**config.mk**
```make
export PLATFORM = asap7
export DESIGN_NAME = monitor_stimulus_player
export DESIGN_NICKNAME = d
export VERILOG_FILES = /design/src/rtl/monitor_stimulus_player.sv
export SDC_FILE = /design/constraint.sdc
export NUM_CORES = 2
export LEC_CHECK = 0
export BUFFER_PORTS_ARGS = -buffer_cell BUFx2_ASAP7_75t_R
export CAP_MARGIN = 20
export CORE_AREA = 0.5 0.5 68.9 69.1
export CORNER = TC
export CTS_CLUSTER_DIAMETER = 25
export CTS_CLUSTER_SIZE = 30
export DETAILED_ROUTE_END_ITERATION = 10
export DIE_AREA = 0 0 69.4 69.6
export SETUP_SLACK_MARGIN = 20.0
export SYNTH_ARGS = -nofsm -noshare
export SYNTH_HDL_FRONTEND = slang
export SYNTH_SLANG_ARGS = --single-unit
```
**constraint.sdc**
```tcl
# times in ps, capacitances in fF
create_clock -name clk -period 1145 [get_ports clk]
set_input_delay 57.25 -clock clk [delete_from_list [all_inputs] [get_ports clk]]
set_output_delay 57.25 -clock clk [all_outputs]
set_load 2 [all_outputs]
```
**src/rtl/monitor_stimulus_player.sv**
```systemverilog
// monitor_stimulus_player
// Replays timed events {delta, mask, data, last} queued by a host into a
// generated monitor. Each event fires at its scheduled tick as a one-cycle
// strobe on new_input together with the lane values on input_data.
// Build option: define STIM_HOLD_DATA_EN to let input_data keep the last fired
// value per lane on non-fire cycles and on unmasked lanes. Without it,
// input_data is zero whenever a lane is not being fired.
module monitor_stimulus_player #(
    parameter int NUM_CH  = 2,
    parameter int DATA_W  = 64,
    parameter int DELTA_W = 32,
    parameter int DEPTH   = 16
) (
    input  logic                     clk,
    input  logic                     rst,
    input  logic                     en,
    input  logic                     start,
    input  logic                     ev_valid,
    output logic                     ev_ready,
    input  logic [DELTA_W-1:0]       ev_delta,
    input  logic [NUM_CH-1:0]        ev_mask,
    input  logic [NUM_CH*DATA_W-1:0] ev_data,
    input  logic                     ev_last,
    output logic [NUM_CH-1:0]        new_input,
    output logic [NUM_CH*DATA_W-1:0] input_data,
    output logic                     busy,
    output logic                     done,
    output logic                     underrun,
    output logic [31:0]              fired_count
);

    localparam int AW        = (DEPTH > 1) ? $clog2(DEPTH) : 1;
    localparam int CW        = AW + 1;
    localparam int DW_ALL    = NUM_CH * DATA_W;
    localparam int DATA_LSB  = 1;
    localparam int MASK_LSB  = DATA_LSB + DW_ALL;
    localparam int DELTA_LSB = MASK_LSB + NUM_CH;
    localparam int EW        = DELTA_LSB + DELTA_W;
    localparam logic [CW-1:0] DEPTH_C = CW'(DEPTH);

    typedef enum logic [1:0] {
        ST_IDLE = 2'd0,
        ST_RUN  = 2'd1,
        ST_DONE = 2'd2
    } state_t;

    // Event FIFO: entry layout is {delta, mask, data, last} with last at bit 0.
    logic [EW-1:0]      mem_q [DEPTH];
    logic [AW-1:0]      wr_ptr_q;
    logic [AW-1:0]      rd_ptr_q;
    logic [CW-1:0]      count_q;
    logic [CW-1:0]      count_d;
    logic               full_s;
    logic               empty_s;
    logic               push_s;
    logic               pop_s;

    logic [EW-1:0]      head_s;
    logic [DELTA_W-1:0] head_delta_s;
    logic [NUM_CH-1:0]  head_mask_s;
    logic [DW_ALL-1:0]  head_data_s;
    logic               head_last_s;

    // Replay control and registered outputs.
    state_t             state_q;
    state_t             state_d;
    logic [DELTA_W-1:0] elapsed_q;
    logic [DELTA_W-1:0] elapsed_d;
    logic [DELTA_W-1:0] eff_delta_s;
    logic               due_s;
    logic [NUM_CH-1:0]  new_input_q;
    logic [NUM_CH-1:0]  new_input_d;
    logic [DW_ALL-1:0]  input_data_q;
    logic [DW_ALL-1:0]  input_data_d;
    logic               underrun_q;
    logic               underrun_d;
    logic [31:0]        fired_q;
    logic [31:0]        fired_d;
    logic               busy_q;
    logic               done_q;
    logic               ev_ready_q;

    assign full_s  = (count_q == DEPTH_C);
    assign empty_s = (count_q == '0);
    assign push_s  = ev_valid && !full_s;
    assign pop_s   = due_s;

    assign head_s       = mem_q[rd_ptr_q];
    assign head_delta_s = head_s[DELTA_LSB +: DELTA_W];
    assign head_mask_s  = head_s[MASK_LSB +: NUM_CH];
    assign head_data_s  = head_s[DATA_LSB +: DW_ALL];
    assign head_last_s  = head_s[0];

    // A zero delta is treated as one so that events never merge into a single cycle.
    assign eff_delta_s = (head_delta_s == '0) ? DELTA_W'(1) : head_delta_s;
    assign due_s       = (state_q == ST_RUN) && en && !empty_s && (elapsed_q >= eff_delta_s);

    // FIFO occupancy: simultaneous push and pop leave the count unchanged.
    always_comb begin
        count_d = count_q;
        case ({push_s, pop_s})
            2'b10:   count_d = count_q + CW'(1);
            2'b01:   count_d = count_q - CW'(1);
            default: count_d = count_q;
        endcase
    end

    // FIFO storage write; contents need no reset because pointers define validity.
    always_ff @(posedge clk) begin
        if (push_s) begin
            mem_q[wr_ptr_q] <= {ev_delta, ev_mask, ev_data, ev_last};
        end
    end

    // FIFO pointers and count; reset flushes every queued event.
    always_ff @(posedge clk or posedge rst) begin
        if (rst) begin
            wr_ptr_q <= '0;
            rd_ptr_q <= '0;
            count_q  <= '0;
        end else begin
            if (push_s) begin
                wr_ptr_q <= wr_ptr_q + AW'(1);
            end
            if (pop_s) begin
                rd_ptr_q <= rd_ptr_q + AW'(1);
            end
            count_q <= count_d;
        end
    end

    // Next-state logic: replay state, elapsed tick counter, fire outputs, status.
    always_comb begin
        state_d     = state_q;
        elapsed_d   = elapsed_q;
        underrun_d  = underrun_q;
        fired_d     = fired_q;
        new_input_d = '0;
`ifdef STIM_HOLD_DATA_EN
        input_data_d = input_data_q;
`else
        input_data_d = '0;
`endif
        case (state_q)
            ST_IDLE, ST_DONE: begin
                if (start) begin
                    state_d    = ST_RUN;
                    elapsed_d  = '0;
                    underrun_d = 1'b0;
                    fired_d    = 32'd0;
                end else begin
                    state_d = state_q;
                end
            end
            ST_RUN: begin
                if (due_s) begin
                    new_input_d = head_mask_s;
                    for (int ch = 0; ch < NUM_CH; ch++) begin
                        if (head_mask_s[ch]) begin
                            input_data_d[ch*DATA_W +: DATA_W] = head_data_s[ch*DATA_W +: DATA_W];
                        end else begin
                            input_data_d[ch*DATA_W +: DATA_W] = input_data_d[ch*DATA_W +: DATA_W];
                        end
                    end
                    fired_d   = fired_q + 32'd1;
                    // The fire cycle itself is the first tick toward the next event.
                    elapsed_d = DELTA_W'(1);
                    if (elapsed_q > eff_delta_s) begin
                        underrun_d = 1'b1;
                    end else begin
                        underrun_d = underrun_q;
                    end
                    if (head_last_s) begin
                        state_d = ST_DONE;
                    end else begin
                        state_d = ST_RUN;
                    end
                end else if (en) begin
                    if (&elapsed_q) begin
                        elapsed_d = elapsed_q;
                    end else begin
                        elapsed_d = elapsed_q + DELTA_W'(1);
                    end
                end else begin
                    elapsed_d = elapsed_q;
                end
            end
            default: begin
                state_d = ST_IDLE;
            end
        endcase
    end

    // Replay FSM and all registered outputs.
    always_ff @(posedge clk or posedge rst) begin
        if (rst) begin
            state_q      <= ST_IDLE;
            elapsed_q    <= '0;
            underrun_q   <= 1'b0;
            fired_q      <= 32'd0;
            new_input_q  <= '0;
            input_data_q <= '0;
            busy_q       <= 1'b0;
            done_q       <= 1'b0;
            ev_ready_q   <= 1'b1;
        end else begin
            state_q      <= state_d;
            elapsed_q    <= elapsed_d;
            underrun_q   <= underrun_d;
            fired_q      <= fired_d;
            new_input_q  <= new_input_d;
            input_data_q <= input_data_d;
            busy_q       <= (state_d == ST_RUN);
            done_q       <= (state_d == ST_DONE);
            ev_ready_q   <= (count_d != DEPTH_C);
        end
    end

    assign ev_ready    = ev_ready_q;
    assign new_input   = new_input_q;
    assign input_data  = input_data_q;
    assign busy        = busy_q;
    assign done        = done_q;
    assign underrun    = underrun_q;
    assign fired_count = fired_q;

endmodule

```
Word level (Yosys, flattened, before mapping) --
Memory sizes are Yosys's and may differ from the RTL's. Index checks and enable logic that the tools add are counted.
Word-level totals: memories kept 1, RAM bits 2608, word-level logic and storage cells 74, bits in registers 213
Cells by class: multiplexer cells 25, equality and inequality tests 13, add/subtract/negate cells 6, magnitude comparators 2, reduce and logical (&&, ||, !) cells 15
Memories:
- mem_q | depth 16, bits a word 163, rd ports 1, clocked after memory_dff 0, wr ports 1, line 48 | logic [EW-1:0] mem_q [DEPTH];
Operators with widths (count):
- $mux 128 | 2
- $mux 32 | 6
- $mux 64 | 2
- $pmux 32 s2 | 2
- $add 32x1->32 const B | 2
- $ge 32x32->1 | 1
- $gt 32x32->1 | 1
- $logic_not 32->1 | 1
- $reduce_and 32->1 | 1
- $mux 2 | 5
- $pmux 5 s2 | 1
- $add 4x1->4 const B | 2
- $reduce_and 4->1 | 2
- $eq 2x1->1 const B | 3
- $eq 2x2->1 const B | 3
- $ne 3x3->1 const B | 2
- $add 5x1->5 const B | 1
- $eq 5x5->1 const B | 1
- $logic_not 5->1 | 1
- $mux 1 | 5
- $ne 5x5->1 const B | 1
- $sub 5x1->5 const B | 1
- $logic_and 1x1->1 | 4
- $ne 2x2->1 const B | 2
- other kinds (8) | 9

Logic depth before layout (Yosys ltp) --
An unclocked memory read counts as a cell.
depth after elaboration 8, depth in mapped cells 22, gate-level depth less buffers 17

Worst setup path before layout --
No wires, ideal clock.
kind flip-flop to flip-flop, from register rd_ptr_q[0], to register ev_ready_q (netlist: ev_ready), clock period less this slack 666.0 ps, required time 1136.5 ps, arrival 657.5 ps, library setup time 8.5 ps, setup slack 479.0 ps, stages on the path, launching flop included 21, cells stage by stage DFFASRHQNx1 -> BUFx3 -> BUFx2 -> OA211x2 -> OA33x2 -> OA31x2 -> OR3x1 -> OR5x1 -> OR4x1 -> AO21x1 -> MAJx2 -> AO22x1 -> BUFx6f -> OA21x2 -> BUFx6f -> FAx1 -> OR4x1 -> INVx1 -> AOI22x1 -> XNOR2x2 -> OR4x1
Between the ends: cells in the longest elaborated chain, start to end 8, elaborated cells on any way between the ends 9, classes of those cells order compare (1); eq/ne (3); mux (2); reduce/logical (2); memory (1)
Ends and longest elaborated chain:
- from (decl) | line 50 | logic [AW-1:0] rd_ptr_q;
- from (signal assigned) | line 126 | rd_ptr_q <= rd_ptr_q + AW'(1);
- $mem_v2 16x163 (*)
- $logic_not 32->1 | line 95 | assign eff_delta_s = (head_delta_s == '0) ? DELTA_W'(1) : head_delta_s;
- $mux 32 (*) | line 95
- $ge 32x32->1 (*) | line 96 | assign due_s = (state_q == ST_RUN) && en && !empty_s && (elapsed_q >= eff_delta_s);
- $logic_and 1x1->1 (*) | line 96
- $eq 2x1->1 or $eq 2x2->1 (tied branches) | line 101 | case ({push_s, pop_s})
- $pmux 5 s2 (*) | line 101
- $ne 5x5->1 (*) | line 215 | ev_ready_q <= (count_d != DEPTH_C);
- to (signal assigned) | line 215
- to (decl) | line 81 | logic ev_ready_q;
Mark *: on every way between the ends. The rest lies on a longest branch, timed or not. A chain may end at the register's enable or synchronous reset.

Worst setup path in the final report --
from register rd_ptr_q[2], to register input_data_q[118] (netlist: input_data[118])
Between the ends: cells in the longest elaborated chain, start to end 7, elaborated cells on any way between the ends 8, classes of those cells order compare (1); mux (4); reduce/logical (2); memory (1)
Ends and longest elaborated chain:
- $mem_v2 16x163 (*)
- $logic_not 32->1 | line 95
- $mux 32 | line 95
- $ge 32x32->1 | line 96
- $logic_and 1x1->1 | line 96
- $mux 128 (*) | line 156 | if (due_s) begin
- $mux 128 (*) | line 144 | case (state_q)
- via input_data_d[118] | line 74 | logic [DW_ALL-1:0] input_data_d;
- to (signal assigned) | line 212 | input_data_q <= input_data_d;
- to (decl) | line 73 | logic [DW_ALL-1:0] input_data_q;
Mark *: on every way through the listed nets, which the timed path passes. The rest lies on a longest branch.

==> flow_summary.toml <==
[critical_path]
longest_individual_stage_delay_on_the_worst_path_ps = 136
maximum_fanout_count_along_the_critical_path = 47
timing.critical_path.cells = "BUFx3, NOR2x1, BUFx3, AO22x1, OR4x1, OAI21x1, XOR2x2, AND5x1, AND4x1, AND5x1, AO22x1, OR2x2, OA21x2, BUFx3, OA21x2"
timing.critical_path.required_ps = 1249
worst_setup_path_start_kind = "flop"
cp-end-kind = "flop"
timing.critical_path.slowest_stage_cell = "DFFASRHQNx1"
criticalPathCategory = "reg -> reg"
critical_path.reg2reg.endpoint = "input_data[118]"
worst-endpoint-arrival_ps = 1110
reg_to_reg_slack_setup_ps = 140
rr_startpoint = "rd_ptr_q[2]"
timing.critical_path.mode_cell = "BUFx3"
rr_worst_depth = 15

[layout]
multiInputGateArea_um2 = 870.6
seq_area_um2 = 840.5
area_growth_syn_to_layout_pct = 4.797
n_fill_cell = 23310
mostFrequentLayoutCell = "AO21x1"
finalNetCount = 15220
drive_gt1_share_pct = 20.38
most-common-layout-cells = "AO21x1, NOR2x1, DFFHQNx1, INVx1, NAND2x1"
antennaDiodeCount = 0
final_cell_area_um2 = 1952

[outcome]
violations_in_the_final_reports = "slew limit"
status = "finished, violations left"

[timing]
setup_total_negative_slack_ps = 0
timing.slew.headroom_pct = -8.510
timing_worst_slew_pin_value_ps = 347.2
clock_skew_ps = 20.25
final_max_slew_viol_count = 60
final.period_utilization_pct = 87.79
fmaxAchievable_mhz = 994.8
post-route-min-period_ps = 1005
whs_ps = 22.75
report.final.setup_viol = 0
final-hold-violation-count = 0
rsz0062_at_grt = "no"

[synth]
synth_compound_gate_area_share_pct = 22.61
synthesis.yosys.warnings = 1
synth.avg_cell_area_um2 = 0.1261
yosys_most_used_dff = "DFFHQNx1"
asyncSetResetFlopFracSynth_pct = 7.485
combinational_family_with_the_most_area_after_synthesis = "simple AND/OR/NAND/NOR gates"
synth_xor_xnor_area_share_pct = 0.3710
synth.distinct_cells = 48
synth_area_um2 = 1863
post_synth_fa_ha_maj_area_fraction_pct = 0.06731
synth_simple_gate_area_share_pct = 23.69
syn_inst = 14780
yosysSeqAreaShare_pct = 45.12
yosys_register_bits = 2819

[routing]
drt-initial-drc-count = 2914
wire_per_inst_um = 2.747
vias_per_cell = 7.869
drt_pre_antenna_iters = 5
drc = 0
detail_route.wirelength_um = 43610
num_vias = 124900
drt.antenna.violating_nets = 0

[floorplan]
floorplan.die_area_um2 = 4830
die_x_um = 69.40
ioPinCount = 334
core_area_um2 = 4666
die_y_extent_um = 69.60
placement_rows = 253
initial_utilization_pct = 39.92

[cts]
clock-root-buffer = "BUFx16f"
worst_setup_hold_path_clk_slew_ps = 22
cts_buffers = 108
clk_path_buf_depth = 4
clk-insertion-delay-late_ps = 136
cts_repair_resize_count = 0
htreeDepth = 3
cts_tree = "done"
tritoncts_num_sinks = 2819

[pwr]
power_density_nw_per_um2 = 7754
p_leak_nw = 1545
swShare_pct = 33.04
cell_internal_pwr_mw = 10.14
sequential_power_share_pct = 43.7
power.net_switching_mw = 5.002
clock_power_share_pct = 12.9
share_comb_of_total_power_pct = 43.4
ir_worst_vdd_uv = 2882

[flow_run]
maxCapViolCount = 0

[min_path]
worst_hold_path_class = "in -> reg"
min_delay_startpoint = "ev_data[120]"
holdPathEnd = "mem_q[1][121]"
whs_path_depth = 4

[grt]
gr-usage-all-layers_pct = 10.40
grt_start_max_net_pins = 138
grt_pass1_vias = 106800
wire_length_of_the_first_global_routing_pass_um = 63670
overflow = 0

[placement]
dp.final_hpwl_um = 23910
dpl_cell_area_um2 = 1843
globalplace.congestion = 0.5476
numPortBuffers = 333
[critical path, delay by kind of cell, from the launching register on]
| family | cells | cell delay, ps |
|---|---|---|
| AND/OR/NAND/NOR | 6 | 262 |
| buffers and inverters | 3 | 218 |
| flip-flops | 1 | 136 |
| XOR/XNOR | 1 | 33 |
| AO/OA/AOI/OAI | 5 | 261 |
[power groups by stage]
stage / sequential, mW / combinational [mW] / clock (mW)
6_report: 6.62 / 6.57 / 1.95
5_1_grt: 6.71 / 6.90 / 2.05
4_1_cts: 6.63 / 6.53 / 1.97
3_5_place_dp: 6.74 / 6.37 / 0
3_3_place_gp: 6.76 / 6.34 / 0
2_1_floorplan: 6.64 / 5.90 / 0
[layout make-up]
cell class                      instances  share of cell area [%]
Sequential cell                      2819                   43.05
Tie cell                              211                  0.4727
Multi-Input combinational cell       9382                   44.59
Clock inverter                          4                 0.05750
Inverter                             1268                   2.863
Clock buffer                          174                   2.652
Timing Repair Buffer                 1258                   5.177
Tap cell                              761                   1.137
[logic make-up (layout without fill, tap and decap cells)]
group,after synthesis,after routing
AO/OA/AOI/OAI,4311,4311
XOR/XNOR,43,43
adder cells (fa/ha/maj),9,9
buffers and inverters,2573,2704
flip-flops,2819,2819
other,1,211
AND/OR/NAND/NOR,5019,5019
[sequential cells by signal, summed over array words and instances (netlist names)]
signal and flops:
input_data 128, wr_ptr_q 4, fired_count 32, count_q 5, new_input 2, done 1, underrun 1, elapsed_q 32
state_q 1, ev_ready 1, rd_ptr_q 4, mem_q 2608
[how the worst max path moves through the flow]
stage	end	startpoint	cells past startpoint
6_report	input_data[118]	rd_ptr_q[2]	15
5_1_grt	input_data[114]	rd_ptr_q[2]	15
4_1_cts	input_data[115]	rd_ptr_q[2]	15
3_5_place_dp	input_data[125]	rd_ptr_q[2]	15
3_3_place_gp	input_data[118]	rd_ptr_q[2]	15
2_1_floorplan	ev_ready	rst	1
[cells in the mapped netlist, types with 32 or more instances]
master | n | area share [%]
AND2x2 | 228 | 1.1
AND3x1 | 328 | 1.5
AO21x1 | 2828 | 13
AOI22x1 | 45 | 0.35
BUFx2 | 1264 | 4.9
DFFASRHQNx1 | 211 | 4.3
DFFHQNx1 | 2608 | 41
INVx1 | 1265 | 3.0
NAND2x1 | 1157 | 5.4
NOR2x1 | 2633 | 12
OA211x2 | 1113 | 7.0
OA21x2 | 178 | 0.98
OAI21x1 | 68 | 0.43
OR2x2 | 46 | 0.22
OR3x1 | 554 | 2.6
OR4x1 | 32 | 0.18
[stage by stage]
stage	utilization (%)	setup WS [ps]	instances	power [mW]
after floorplan	-	286.5	14990	12.53
after global placement	39.50	164.4	14940	13.09
after detailed placement	39.50	153.9	14940	13.11
after CTS	41.81	143.7	15870	15.14
after global routing	41.84	121.9	15880	15.66
final	41.84	139.8	15880	15.14
[metal layers]
metal	routed length, µm	track usage, %	vias up
M5	615	1.104	0
M1	-	-	48760
M4	2801	1.191	409
M7	0	0	-
M2	19340	27.01	70650
M6	0	0	0
M3	20860	21.21	5111
[what timing repair did]
action / 4_1_cts / 5_1_grt
endpoints found under the hold margin: 2683 / 0
setup buffers: 0 / 0
hold buffers: 755 / 0
Power figures use the tool's default switching activity.
